$ cat src/rtl/zx_bus_responder_if.sv
// Z80-style CPU bus plus a simple request/ack memory backend, seen from the responder (slave)
// and from the CPU/backend side (master).
interface zx_bus_responder_if;
    logic [15:0] A;
    logic [7:0]  cpu_do;
    logic        mreq_n;
    logic        iorq_n;
    logic        rd_n;
    logic        wr_n;
    logic        m1_n;
    logic        rfsh_n;
    logic [7:0]  di;
    logic        wait_n;
    logic [15:0] mem_addr;
    logic [7:0]  mem_wdata;
    logic        mem_we;
    logic        mem_req;
    logic        mem_ack;
    logic [7:0]  mem_rdata;

    modport slave (
        input  A, cpu_do, mreq_n, iorq_n, rd_n, wr_n, m1_n, rfsh_n, mem_ack, mem_rdata,
        output di, wait_n, mem_addr, mem_wdata, mem_we, mem_req
    );

    modport master (
        output A, cpu_do, mreq_n, iorq_n, rd_n, wr_n, m1_n, rfsh_n, mem_ack, mem_rdata,
        input  di, wait_n, mem_addr, mem_wdata, mem_we, mem_req
    );
endinterface

$ cat src/rtl/zx_bus_responder.sv
// Bridges Z80 memory cycles to a req/ack backend; the ZXBUS_IOPORT_EN macro adds the ULA border/keyboard port.
// The CPU is held in wait from the start strobe until mem_ack, plus WAIT_STATES extra cycles.
module zx_bus_responder #(
    parameter int         WAIT_STATES = 0,
    parameter logic [7:0] IM2_VECTOR  = 8'hFF
) (
    input  logic clk,
    input  logic reset,
`ifdef ZXBUS_IOPORT_EN
    input  logic [4:0] kbd,
    output logic [2:0] border,
`endif
    zx_bus_responder_if.slave bus
);

    typedef enum logic [1:0] {IDLE, COUNT, REQ, HOLD} state_t;

    localparam logic [3:0] CNT_LOAD = (WAIT_STATES > 0) ? 4'(WAIT_STATES - 1) : 4'd0;

    state_t      state;
    state_t      state_nxt;
    logic [3:0]  cnt;
    logic [3:0]  cnt_nxt;
    logic [15:0] mem_addr_q;
    logic [7:0]  mem_wdata_q;
    logic        mem_we_q;
    logic [7:0]  di_q;
    logic [7:0]  io_rd_dat;

    logic start_cond;
    logic start;
    logic io_cyc;
    logic inta;
    logic io_rd;

    assign start_cond = ~bus.mreq_n & bus.rfsh_n & (~bus.rd_n | ~bus.wr_n);
    assign start      = (state == IDLE) && start_cond;
    assign io_cyc     = ~bus.iorq_n & bus.m1_n;
    assign inta       = ~bus.iorq_n & ~bus.m1_n;
    assign io_rd      = io_cyc & ~bus.rd_n;

`ifdef ZXBUS_IOPORT_EN
    assign io_rd_dat = bus.A[0] ? 8'hFF : {3'b111, kbd};
`else
    assign io_rd_dat = 8'hFF;
`endif

    always_comb begin
        state_nxt = state;
        cnt_nxt   = cnt;
        case (state)
            IDLE: begin
                if (start_cond) begin
                    if (WAIT_STATES > 0) begin
                        state_nxt = COUNT;
                        cnt_nxt   = CNT_LOAD;
                    end else begin
                        state_nxt = REQ;
                    end
                end
            end
            COUNT: begin
                if (cnt == 4'd0) state_nxt = REQ;
                else             cnt_nxt   = cnt - 4'd1;
            end
            // Once issued, a request always runs to its ack even if the strobe goes away.
            REQ:     if (bus.mem_ack) state_nxt = HOLD;
            HOLD:    if (bus.mreq_n)  state_nxt = IDLE;
            default: state_nxt = IDLE;
        endcase
    end

    always_ff @(posedge clk) begin
        if (reset) begin
            state       <= IDLE;
            cnt         <= 4'd0;
            mem_addr_q  <= 16'h0000;
            mem_wdata_q <= 8'h00;
            mem_we_q    <= 1'b0;
            di_q        <= 8'hFF;
        end else begin
            state <= state_nxt;
            cnt   <= cnt_nxt;
            if (state_nxt == REQ && state != REQ) begin
                mem_addr_q  <= bus.A;
                mem_wdata_q <= bus.cpu_do;
                mem_we_q    <= ~bus.wr_n;
            end
            if (state == REQ && bus.mem_ack && !mem_we_q) di_q <= bus.mem_rdata;
            else if (inta)                                 di_q <= IM2_VECTOR;
            else if (io_rd)                                di_q <= io_rd_dat;
        end
    end

`ifdef ZXBUS_IOPORT_EN
    logic io_wr;
    logic io_wr_q;

    assign io_wr = io_cyc & ~bus.wr_n;

    // Border latches once per OUT, on the first edge the write strobe is seen.
    always_ff @(posedge clk) begin
        if (reset) begin
            io_wr_q <= 1'b0;
            border  <= 3'd0;
        end else begin
            io_wr_q <= io_wr;
            if (io_wr && !io_wr_q && !bus.A[0]) border <= bus.cpu_do[2:0];
        end
    end
`endif

    assign bus.mem_req   = (state == REQ);
    assign bus.mem_addr  = mem_addr_q;
    assign bus.mem_wdata = mem_wdata_q;
    assign bus.mem_we    = mem_we_q;
    assign bus.di        = di_q;
    assign bus.wait_n    = reset ? 1'b1 : ~(start || state == COUNT || state == REQ);

endmodule

$ cat src/flat_wrapper.sv
// flat-port wrapper written by rule: the top's interface ports become plain ports
module zx_bus_responder_flat 
#(
    parameter int         WAIT_STATES = 0,
    parameter logic [7:0] IM2_VECTOR  = 8'hFF
)
  (clk, reset, bus_A, bus_cpu_do, bus_mreq_n, bus_iorq_n, bus_rd_n, bus_wr_n, bus_m1_n, bus_rfsh_n, bus_mem_ack, bus_mem_rdata, bus_di, bus_wait_n, bus_mem_addr, bus_mem_wdata, bus_mem_we, bus_mem_req);
  zx_bus_responder_if bus_i ();
  input  logic clk;
  input  logic reset;
  input wire logic [$bits(bus_i.A)-1:0] bus_A;
  input wire logic [$bits(bus_i.cpu_do)-1:0] bus_cpu_do;
  input wire logic [$bits(bus_i.mreq_n)-1:0] bus_mreq_n;
  input wire logic [$bits(bus_i.iorq_n)-1:0] bus_iorq_n;
  input wire logic [$bits(bus_i.rd_n)-1:0] bus_rd_n;
  input wire logic [$bits(bus_i.wr_n)-1:0] bus_wr_n;
  input wire logic [$bits(bus_i.m1_n)-1:0] bus_m1_n;
  input wire logic [$bits(bus_i.rfsh_n)-1:0] bus_rfsh_n;
  input wire logic [$bits(bus_i.mem_ack)-1:0] bus_mem_ack;
  input wire logic [$bits(bus_i.mem_rdata)-1:0] bus_mem_rdata;
  output wire logic [$bits(bus_i.di)-1:0] bus_di;
  output wire logic [$bits(bus_i.wait_n)-1:0] bus_wait_n;
  output wire logic [$bits(bus_i.mem_addr)-1:0] bus_mem_addr;
  output wire logic [$bits(bus_i.mem_wdata)-1:0] bus_mem_wdata;
  output wire logic [$bits(bus_i.mem_we)-1:0] bus_mem_we;
  output wire logic [$bits(bus_i.mem_req)-1:0] bus_mem_req;
  assign bus_i.A = bus_A;
  assign bus_i.cpu_do = bus_cpu_do;
  assign bus_i.mreq_n = bus_mreq_n;
  assign bus_i.iorq_n = bus_iorq_n;
  assign bus_i.rd_n = bus_rd_n;
  assign bus_i.wr_n = bus_wr_n;
  assign bus_i.m1_n = bus_m1_n;
  assign bus_i.rfsh_n = bus_rfsh_n;
  assign bus_i.mem_ack = bus_mem_ack;
  assign bus_i.mem_rdata = bus_mem_rdata;
  assign bus_di = bus_i.di;
  assign bus_wait_n = bus_i.wait_n;
  assign bus_mem_addr = bus_i.mem_addr;
  assign bus_mem_wdata = bus_i.mem_wdata;
  assign bus_mem_we = bus_i.mem_we;
  assign bus_mem_req = bus_i.mem_req;
  zx_bus_responder #(.WAIT_STATES(WAIT_STATES), .IM2_VECTOR(IM2_VECTOR)) u_core (.clk(clk), .reset(reset), .bus(bus_i));
endmodule
$ cat config.mk
export PLATFORM = ihp-sg13g2
export DESIGN_NAME = zx_bus_responder_flat
export DESIGN_NICKNAME = d
export VERILOG_FILES = /design/src/rtl/zx_bus_responder_if.sv /design/src/rtl/zx_bus_responder.sv /design/src/flat_wrapper.sv
export SDC_FILE = /design/constraint.sdc
export NUM_CORES = 1
export LEC_CHECK = 0
export BUFFER_PORTS_ARGS = -buffer_cell sg13g2_buf_2
export CAP_MARGIN = 15
export CORE_MARGIN = 20
export CORE_UTILIZATION = 50
export DETAILED_ROUTE_END_ITERATION = 12
export PLACE_DENSITY = 0.79
export SLEW_MARGIN = 20
export SYNTH_ARGS = -nofsm -noshare
export SYNTH_HDL_FRONTEND = slang
export SYNTH_SLANG_ARGS = --single-unit
$ cat constraint.sdc
create_clock -name clk -period 1.5 [get_ports clk]
set_input_delay 0.3 -clock clk [delete_from_list [all_inputs] [get_ports clk]]
set_output_delay 0.3 -clock clk [all_outputs]
set_load 0.1 [all_outputs]
## Yosys cells after proc, flatten, opt, wreduce, memory -nomap -nowiden

Cells that the tools add are included.

- Add/sub/neg operators: 1
- Equal/unequal tests: 5
- Reduce and logical (&&, ||, !) cells: 11
- Mux-type cells: 9
- Bitwise operators: 13

Operators by type and width:

| cell | count |
|---|---|
| 2-to-1 mux 8 bit | 3 |
| 2-to-1 mux 2 bit | 4 |
| one-hot mux 2 bit (4 select lines) | 1 |
| inverter 1 bit | 7 |
| == test 2 bit (second input constant) | 3 |
| bitwise AND 1 bit | 5 |
| logical AND 1 bit | 4 |
| zero test 4 bit | 1 |
| subtractor 4 x 1 -> 4 bit (second input constant) | 1 |
| nonzero test 3 bit | 1 |
| == test 2 x 1 -> 1 bit (second input constant) | 1 |
| zero test 2 bit | 1 |
| logical OR 1 bit | 2 |
| != test 2 bit (second input constant) | 1 |
| AND reduction 2 bit | 1 |
| zero test 1 bit | 1 |
| 2-to-1 mux 1 bit | 1 |
| OR 1 bit | 1 |

- Register bits after elaboration: 39
- Output and inout bits: 35
- Logic and storage cells: 45

## Depth between registers and ports, before layout

Gate-level depths: netlist (run 1).

- Depth after elaboration: 8
- Gate-level depth with buffers: 6
- Depth with buffers taken out: 4

## Worst setup path before layout (run 1)

No wires, ideal clock.

- Kind: input to output
- Start: input reset
- End: output bus_wait_n
- Data required time: 1.200 ns
- Path buffers: 2
- Stages: 4
- Arrival: 1.202 ns
- Slack: -0.002 ns
- Cell sequence: buf_1 buf_1 inv_1 nand2_1

- Word-level cells in the longest chain between the ends: 1

RTL lines:

| what | RTL line | source |
|---|---|---|
| start, declared | flat_wrapper.sv:10 | `input logic reset;` |
| 2-to-1 mux 1 bit | zx_bus_responder.sv:118 | `assign bus.wait_n = reset ? 1'b1 : ~(start \|\| state == COUNT \|\| state == REQ);` |
| end, declared | flat_wrapper.sv:22 | `output wire logic [$bits(bus_i.wait_n)-1:0] bus_wait_n;` |

Every way passes these cells.

## Worst setup path in the final report (run 1)

- Start: register u_core.state[0]
- End: output bus_wait_n

- Word-level cells in the longest chain between the ends: 6

RTL lines:

| what | RTL line | source |
|---|---|---|
| start, declared | zx_bus_responder.sv:20 | `state_t state;` |
| start signal, assigned | zx_bus_responder.sv:82 | `state <= state_nxt;` |
| zero test 2 bit | zx_bus_responder.sv:37 | `assign start = (state == IDLE) && start_cond;` |
| logical AND 1 bit | zx_bus_responder.sv:37 |  |
| logical OR 1 bit | zx_bus_responder.sv:118 |  |
| logical OR 1 bit * | zx_bus_responder.sv:118 |  |
| inverter 1 bit * | zx_bus_responder.sv:118 |  |
| 2-to-1 mux 1 bit * | zx_bus_responder.sv:118 |  |

Every way passes the cells marked *; elsewhere a longest branch is shown, timed or not.

==> results of run 1 <==
synthesized netlist by cell type:
library cell and number:
sg13g2_a22oi_1 1, sg13g2_nand2b_1 1, sg13g2_nor4_1 1, sg13g2_a21oi_1 6
sg13g2_or2_1 1, sg13g2_nor3_1 3, sg13g2_tiehi 1, sg13g2_buf_4 1
sg13g2_buf_1 6, sg13g2_nor2_1 17, sg13g2_nand2_1 5, sg13g2_dfrbpq_1 39
sg13g2_and2_1 2, sg13g2_o21ai_1 11, sg13g2_nor3_2 1, sg13g2_buf_16 2
sg13g2_xnor2_1 1, sg13g2_nand2b_2 1, sg13g2_mux2_1 25, sg13g2_nor2b_1 58
sg13g2_inv_1 3
worst max path at each step:
stage	end	depth (start not counted)
CTS	bus_wait_n	4
floorplan	bus_wait_n	4
finish	bus_wait_n	4
detailed placement	u_core.bus.mem_addr[2]	7
global placement	u_core.bus.mem_addr[1]	7
global route	bus_wait_n	4
sequential cells by signal, indices dropped and copies added (netlist names):
register and count:
u_core.bus.di 8, u_core.bus.mem_addr 16, u_core.bus.mem_wdata 8, u_core.bus.mem_we 1, u_core.cnt 4, u_core.state 2
logic make-up after synthesis:
kind of cell,count (synthesis),share of synthesized area (%)
compound gates,18,4.71
xor+xnor,1,0.414
buf+inv,12,4.71
flops,39,54.5
mux,25,12.9
other cells,1,0.207
simple gates,90,22.6
worst max-delay path, stage by stage (launching register included):
cell and delay, ps:
sg13g2_dfrbpq_1 260, sg13g2_nand2b_2 120, sg13g2_o21ai_1 80, sg13g2_nand2_2 110
sg13g2_buf_16 110
power by group through the flow:
stage	clock network, mW	logic (mW)	registers [mW]
global route	0.491	0.523	1.48
detailed placement	0	0.497	1.49
CTS	0.458	0.498	1.48
global placement	0	0.493	1.49
floorplan	0	0.210	1.68
finish	0.438	0.496	1.48
per-layer routing:
| metal | track usage (%) | vias to the layer above |
|---|---|---|
| Metal1 | - | 863 |
| Metal2 | 13.8 | 641 |
| Metal3 | 11.2 | 6 |
| Metal4 | 0 | 0 |
| Metal5 | 0 | - |
final cells by class:
cell class              instances  area (um2)
fillers                       318        2010
flip-flops and latches         39        1910
multi-input cells             134        1430
repair buffers                 92         849
tie cells                      39         283
clock buffers                   9         131
inverters                       3        16.3
clock inverters                 1        5.44
placed cells by master (no fill, tap or decap), types with 2 or more instances in the layout:
cell             instances
sg13g2_nand2_1           4
sg13g2_and2_1            2
sg13g2_tiehi            39
sg13g2_o21ai_1          11
sg13g2_nor2_1           17
sg13g2_dfrbpq_1         39
sg13g2_inv_1             4
sg13g2_buf_4            10
sg13g2_buf_1            15
sg13g2_nor2b_1          58
sg13g2_buf_2            75
sg13g2_mux2_1           25
sg13g2_a21oi_1           6
sg13g2_nor3_1            3
==> results.yml, run 1 <==
status:
  run_status: "finished, final reports clean"
routing:
  drc: 0
  firstDrtPassIters: 4
  totalWireLength_um: 6610
  routed.top_layer: "Metal4"
  detail_route.wirelength.metal2_um: 3190
  initialDrtViolationCount: 39
  drt.antenna.violating_nets: 0
  routed_wire_length_per_instance_um: 20.8
  dr_total_vias: 1510
  metal4RoutedLength_um: 26
  vias_per_cell: 4.76
  route.metal3.wl_um: 3390
clock_network:
  cts-root-buf: "sg13g2_buf_4"
  cts_post_setup_buffers_inserted: 0
  insertion_delay_ps: 220
  cts.sinks: 39
  ctsHtreeMaxLevel: 3
  numCtsBuffers: 9
  cts_resized: 0
  clock_path_buffers: 2
  clkTransAtPathRegs_ps: 40
  cts-hold-fix-buffers: 0
  cts_tree: "done"
layout:
  count_of_antenna_diodes_in_the_layout: 0
  finish.cell_count_without_fillers: 317
  design.final.nets: 359
  postLayoutCoreUtil_pct: 69.7
  layout-drive-gt1-share_pct: 28.1
  area.growth.synth_to_final_pct: 31.8
  final_cell_area_um2: 4620
timing:
  period_minus_slack_ps: 1200
  fin_crit_sh_pct: 80.3
  setup_viol_count_final: 0
  totalNegativeSetupSlack_ps: 0
  maxSlewViolCount: 0
  final.setup_skew_ps: 3.63
  max_slew.worst_pin.slew_ps: 265
  slew_headroom_pct: 89.4
  fin_hold_ws_ps: 299
  final_critical_path_setup_slack_ps: 295
  drv_fanout: 0
  hold_viol_final: 0
  grt_setup_unrepaired: "no"
  timing.fmax_ghz: 0.830
placement:
  io_buffer_count: 75
  routabilityCongestion: 0.546
  placed_cells_incl_taps: 307
  place_worst_setup_slack_ps: 259
  dpl-instance-area_um2: 4490
  detailedPlacementHpwl_um: 5570
die:
  core_area_um2: 6630
  io_pins: 76
  floorplan.tapcells: 0
  start_util_pct: 52.9
  floorplan.rows: 21
  die_h_um: 124
  die_w_um: 124
  die_area_um2: 15300
setup_path:
  ff2ff_setup_slack_ps: 300
  critical_path.reg2reg.startpoint: "u_core.state[0]"
  critPathMaxFanout: 7
  worstPathArrival_ps: 900
  critical_path_required_ps: 1200
  endpoint_kind: "output pin"
  critPathLaunchType: "flop"
  worst_r2r_path_depth: 6
  r2r_end: "u_core.bus.mem_addr[1]"
  worst-setup-path-type: "reg2out"
  cp-startpoint: "u_core.state[0]"
global_routing:
  first_global_vias: 1662
  globalRoute.totalOverflow: 0
  grt_pass1_wl_um: 10500
  grt_start_max_net_pins: 9
  globalRouteTotalUtil_pct: 6.20
  antenna_violations_before_repair: 0
power:
  total_leakage_power_nw: 154
  power_frac_comb_pct: 20.6
  power_per_cell_area_nw_per_um2: 521
  clock_network_power_share_pct: 18.2
  power_frac_seq_pct: 61.3
  vdd.ir_drop.worst_uv: 2810
  power.internal_mw: 1.86
  net-switching-power_mw: 0.554
  swShare_pct: 23.0
  total_power_mw: 2.41
min_path:
  hold_path_depth: 3
  min_to: "u_core.bus.di[4]"
  timing.hold.worst.start: "bus_mem_rdata[4]"
  hold_path_class: "in2reg"
synthesis:
  ys_top_cells_by_area: "sg13g2_dfrbpq_1 (54%), sg13g2_nor2b_1 (15%), sg13g2_mux2_1 (13%), sg13g2_nor2_1 (3.5%), sg13g2_o21ai_1 (2.8%)"
  synth-seq-cells: 39
  synthDominantCellAreaShare_pct: 54.5
  synth_warnings: 1
  synth_top_cell_by_area: "sg13g2_dfrbpq_1"
  syn-cell-area_um2: 3510
  netlist_instances: 186
  synth.avg_cell_area_um2: 18.9
  synth.distinct_cells: 21
  synth_seq_area_share_pct: 54.5
job:
  max_cap_viol_count: 0
(Power assumes the default switching activity.)
==> run 2: changes to the inputs <==
- ABC_AREA: default -> 1
- CORE_UTILIZATION: 50 -> 51
- PLACE_DENSITY: 0.79 -> 0.8
- clock period: 1.5 -> 1.2 ns (I/O delays scaled with it)
==> run 2 against run 1 <==
Global-route usage increased by 0.46 points. First-iteration DRC count rose by 92%. Utilization increased by 3.3 points. Worst setup slack worse by 340 ps. Sequential power rose by 30%. Power increased by 43%. Critical path depth rose by 2. The flow now finishes with violations (negative setup slack). Largest cell class unchanged. Cell count increased by 20%. Via count up 15%. Sequential share of layout area decreased by 1.8 points.
==> results.yml, run 2 <==
synthesis:
  synth.area.mux_share_pct: 0
  share_of_the_synthesized_netlist_area_taken_by_xor_and_xnor_gates_pct: 0
  ys_top_cells_by_area: "sg13g2_dfrbpq_1 (53%), sg13g2_nand2_1 (7.1%), sg13g2_nand3_1 (7.1%), sg13g2_nor2b_1 (6.8%), sg13g2_nand2b_1 (6.1%)"
  synth-simple-area-share_pct: 34.4
  netlist_instances: 242
  synth_top_cell_by_area: "sg13g2_dfrbpq_1"
  synth_seq_area_share_pct: 53.1
  synthDominantCellAreaShare_pct: 53.1
  ys.flop_type: "sg13g2_dfrbpq_1"
  largest_family_of_logic_cells_by_synthesized_area: "simple AND/OR/NAND/NOR gates"
  synth.distinct_cells: 22
  synth-seq-cells: 39
  synth.avg_cell_area_um2: 14.9
  synth_warnings: 1
  synthMostInstantiatedCell: "sg13g2_dfrbpq_1"
  synth_compound_area_share_pct: 3.53
  syn-cell-area_um2: 3600
  synth_common_cells: "sg13g2_dfrbpq_1 (39), sg13g2_nand2_1 (35), sg13g2_inv_1 (32)"
timing:
  final_critical_path_setup_slack_ps: -41.2
  fin_hold_ws_ps: 179
  setup_viol_count_final: 1
  drv_fanout: 0
  slew_headroom_pct: 91.0
  period_minus_slack_ps: 1240
  fin_crit_sh_pct: 103
  hold_viol_final: 0
  max_slew.worst_pin.slew_ps: 226
  totalNegativeSetupSlack_ps: -41.2
  maxSlewViolCount: 0
  final.setup_skew_ps: 4.31
  timing.fmax_ghz: 0.806
  grt_setup_unrepaired: "yes"
layout:
  final_common_cell: "sg13g2_buf_2"
  finish.cell_count_without_fillers: 379
  count_of_antenna_diodes_in_the_layout: 0
  largest_register_ff_count: 16
  design.final.nets: 421
  most_frequent_cells_in_the_layout: "sg13g2_buf_2 (78), sg13g2_tiehi (39), sg13g2_dfrbpq_1 (38)"
  layout-drive-gt1-share_pct: 28.0
  area.growth.synth_to_final_pct: 34.6
  final.fill_count: 328
power:
  net-switching-power_mw: 0.966
  power_frac_seq_pct: 55.8
  power_frac_comb_pct: 28.2
  power_per_cell_area_nw_per_um2: 711
  vdd.ir_drop.worst_uv: 4500
  swShare_pct: 28.1
  total_leakage_power_nw: 140
  power.internal_mw: 2.47
  clock_network_power_share_pct: 16.0
die:
  floorplan.rows: 21
  io_pins: 76
  start_util_pct: 54.2
  floorplan.tapcells: 0
  die_h_um: 124
  core_area_um2: 6630
  die_w_um: 124
  die_area_um2: 15400
routing:
  routed_wire_length_per_instance_um: 19.2
  drt.antenna.violating_nets: 0
  dr_total_vias: 1732
  initialDrtViolationCount: 75
  totalWireLength_um: 7260
  drc: 0
  vias_per_cell: 4.57
  firstDrtPassIters: 4
clock_network:
  numCtsBuffers: 9
  cts-root-buf: "sg13g2_buf_4"
  ctsHtreeMaxLevel: 3
  cts.sinks: 39
  cts-hold-fix-buffers: 0
  insertion_delay_ps: 220
  clock_path_buffers: 2
  clkTransAtPathRegs_ps: 40
  cts_tree: "done"
placement:
  io_buffer_count: 75
  routabilityCongestion: 0.527
  placed_cells_incl_taps: 367
  detailedPlacementHpwl_um: 5930
setup_path:
  worst-setup-path-type: "reg2out"
  ff2ff_setup_slack_ps: 80
  critPathMaxFanout: 2
  r2r_end: "u_core.bus.mem_addr[15]"
  endpoint_kind: "output pin"
  cp-startpoint: "u_core.state[0]"
  critPathCapture: "bus_wait_n"
  critical_path_cell_sequence: "inv_4 -> nand2_2 -> nor2b_2 -> inv_1 -> o21ai_1 -> buf_16"
  critical_path_required_ps: 960
  critical_path.max_stage_delay_ps: 210
  worstPathArrival_ps: 1000
  critPathLaunchType: "flop"
  worst_r2r_path_depth: 9
  critical_path.reg2reg.startpoint: "u_core.state[0]"
  crit_slowest_cell: "sg13g2_dfrbpq_2"
job:
  max_cap_viol_count: 0
global_routing:
  first_global_vias: 1877
  globalRouteTotalUtil_pct: 6.66
  globalRoute.totalOverflow: 0
  grt_start_max_net_pins: 9
  antenna_violations_before_repair: 0
  grt_pass1_wl_um: 11400
min_path:
  hold_path_class: "in2reg"
status:
  run_status: "finished with violations"
  failing_checks: "negative setup slack"
==> run 2: cell count changes after synthesis, moves of 2 or more <==
| cell | before | now |
|---|---|---|
| sg13g2_buf_16 | 2 | 0 |
| sg13g2_buf_2 | 0 | 3 |
| sg13g2_buf_8 | 0 | 3 |
| sg13g2_inv_1 | 3 | 32 |
| sg13g2_mux2_1 | 25 | 0 |
| sg13g2_nand2_1 | 5 | 35 |
| sg13g2_nand2_2 | 0 | 3 |
| sg13g2_nand2b_1 | 1 | 24 |
| sg13g2_nand3_1 | 0 | 28 |
| sg13g2_nor2_1 | 17 | 19 |
| sg13g2_nor2b_1 | 58 | 27 |
| sg13g2_o21ai_1 | 11 | 9 |
==> run 2: kinds of logic after synthesis <==
family                 Yosys count
other                            1
AO/OA/AOI/OAI                   14
buffers and inverters           44
flip-flops                      39
AND/OR/NAND/NOR                144
==> run 2: area by class of cell <==
class	instances	area [um2]	area share [%]
multi-input combinational	158	1370	28.4
clock buffer	9	131	2.70
sequential	39	1910	39.5
inverter	33	185	3.82
clock inverter	1	5.44	0.112
tie	39	283	5.85
timing repair buffer	100	949	19.6
==> run 2: metrics by stage <==
| step | util, % | instance area (um2) | power (mW) | worst slack [ps] |
|---|---|---|---|---|
| after floorplan | - | 3870 | 2.68 | -251 |
| after global placement | 69.9 | 4630 | 2.88 | 101 |
| after detailed placement | 69.9 | 4630 | 2.89 | 71.2 |
| after CTS | 72.3 | 4790 | 3.44 | -37.5 |
| after global routing | 73.0 | 4840 | 3.58 | -95.1 |
| final | 73.0 | 4840 | 3.44 | -41.2 |
==> run 2: power groups by stage <==
stage	clock network [mW]	registers, mW	logic, mW
after floorplan	0	2.34	0.341
after global placement	0	1.94	0.942
after detailed placement	0	1.94	0.951
after CTS	0.567	1.92	0.956
after global routing	0.614	1.93	1.04
final	0.549	1.92	0.972
==> run 2: how the worst min path moves through the flow <==
| stage | depth (start not counted) | endpoint | startpoint |
|---|---|---|---|
| after detailed placement | 2 | u_core.cnt[2] | u_core.cnt[3] |
| final | 2 | u_core.state[0] | reset |
| after floorplan | 2 | u_core.cnt[2] | u_core.cnt[3] |
| after CTS | 2 | u_core.state[0] | reset |
| after global placement | 2 | u_core.cnt[2] | u_core.cnt[3] |
| after global routing | 2 | u_core.state[0] | reset |
==> run 2: repair_timing <==
item	CTS	global route
pin swaps	2	2
endpoints found under the setup margin	1	24
setup buffers	2	0
resized for setup	3	12
==> run 2: layer usage <==
metal   global-route usage [%]  routed length [um]  vias to the layer above
Metal1                       -                   -                     1005
Metal5                       0                   0                        -
Metal4                       0                  89                        0
Metal2                    17.3                4190                      715
Metal3                    10.2                2980                       12
==> run 2: worst max-delay path, delay by kind of cell (launching register included) <==
family / cells / cell delay, ps
buf+inv: 3 / 220
simple gates: 2 / 160
compound gates: 1 / 190
flops: 1 / 210
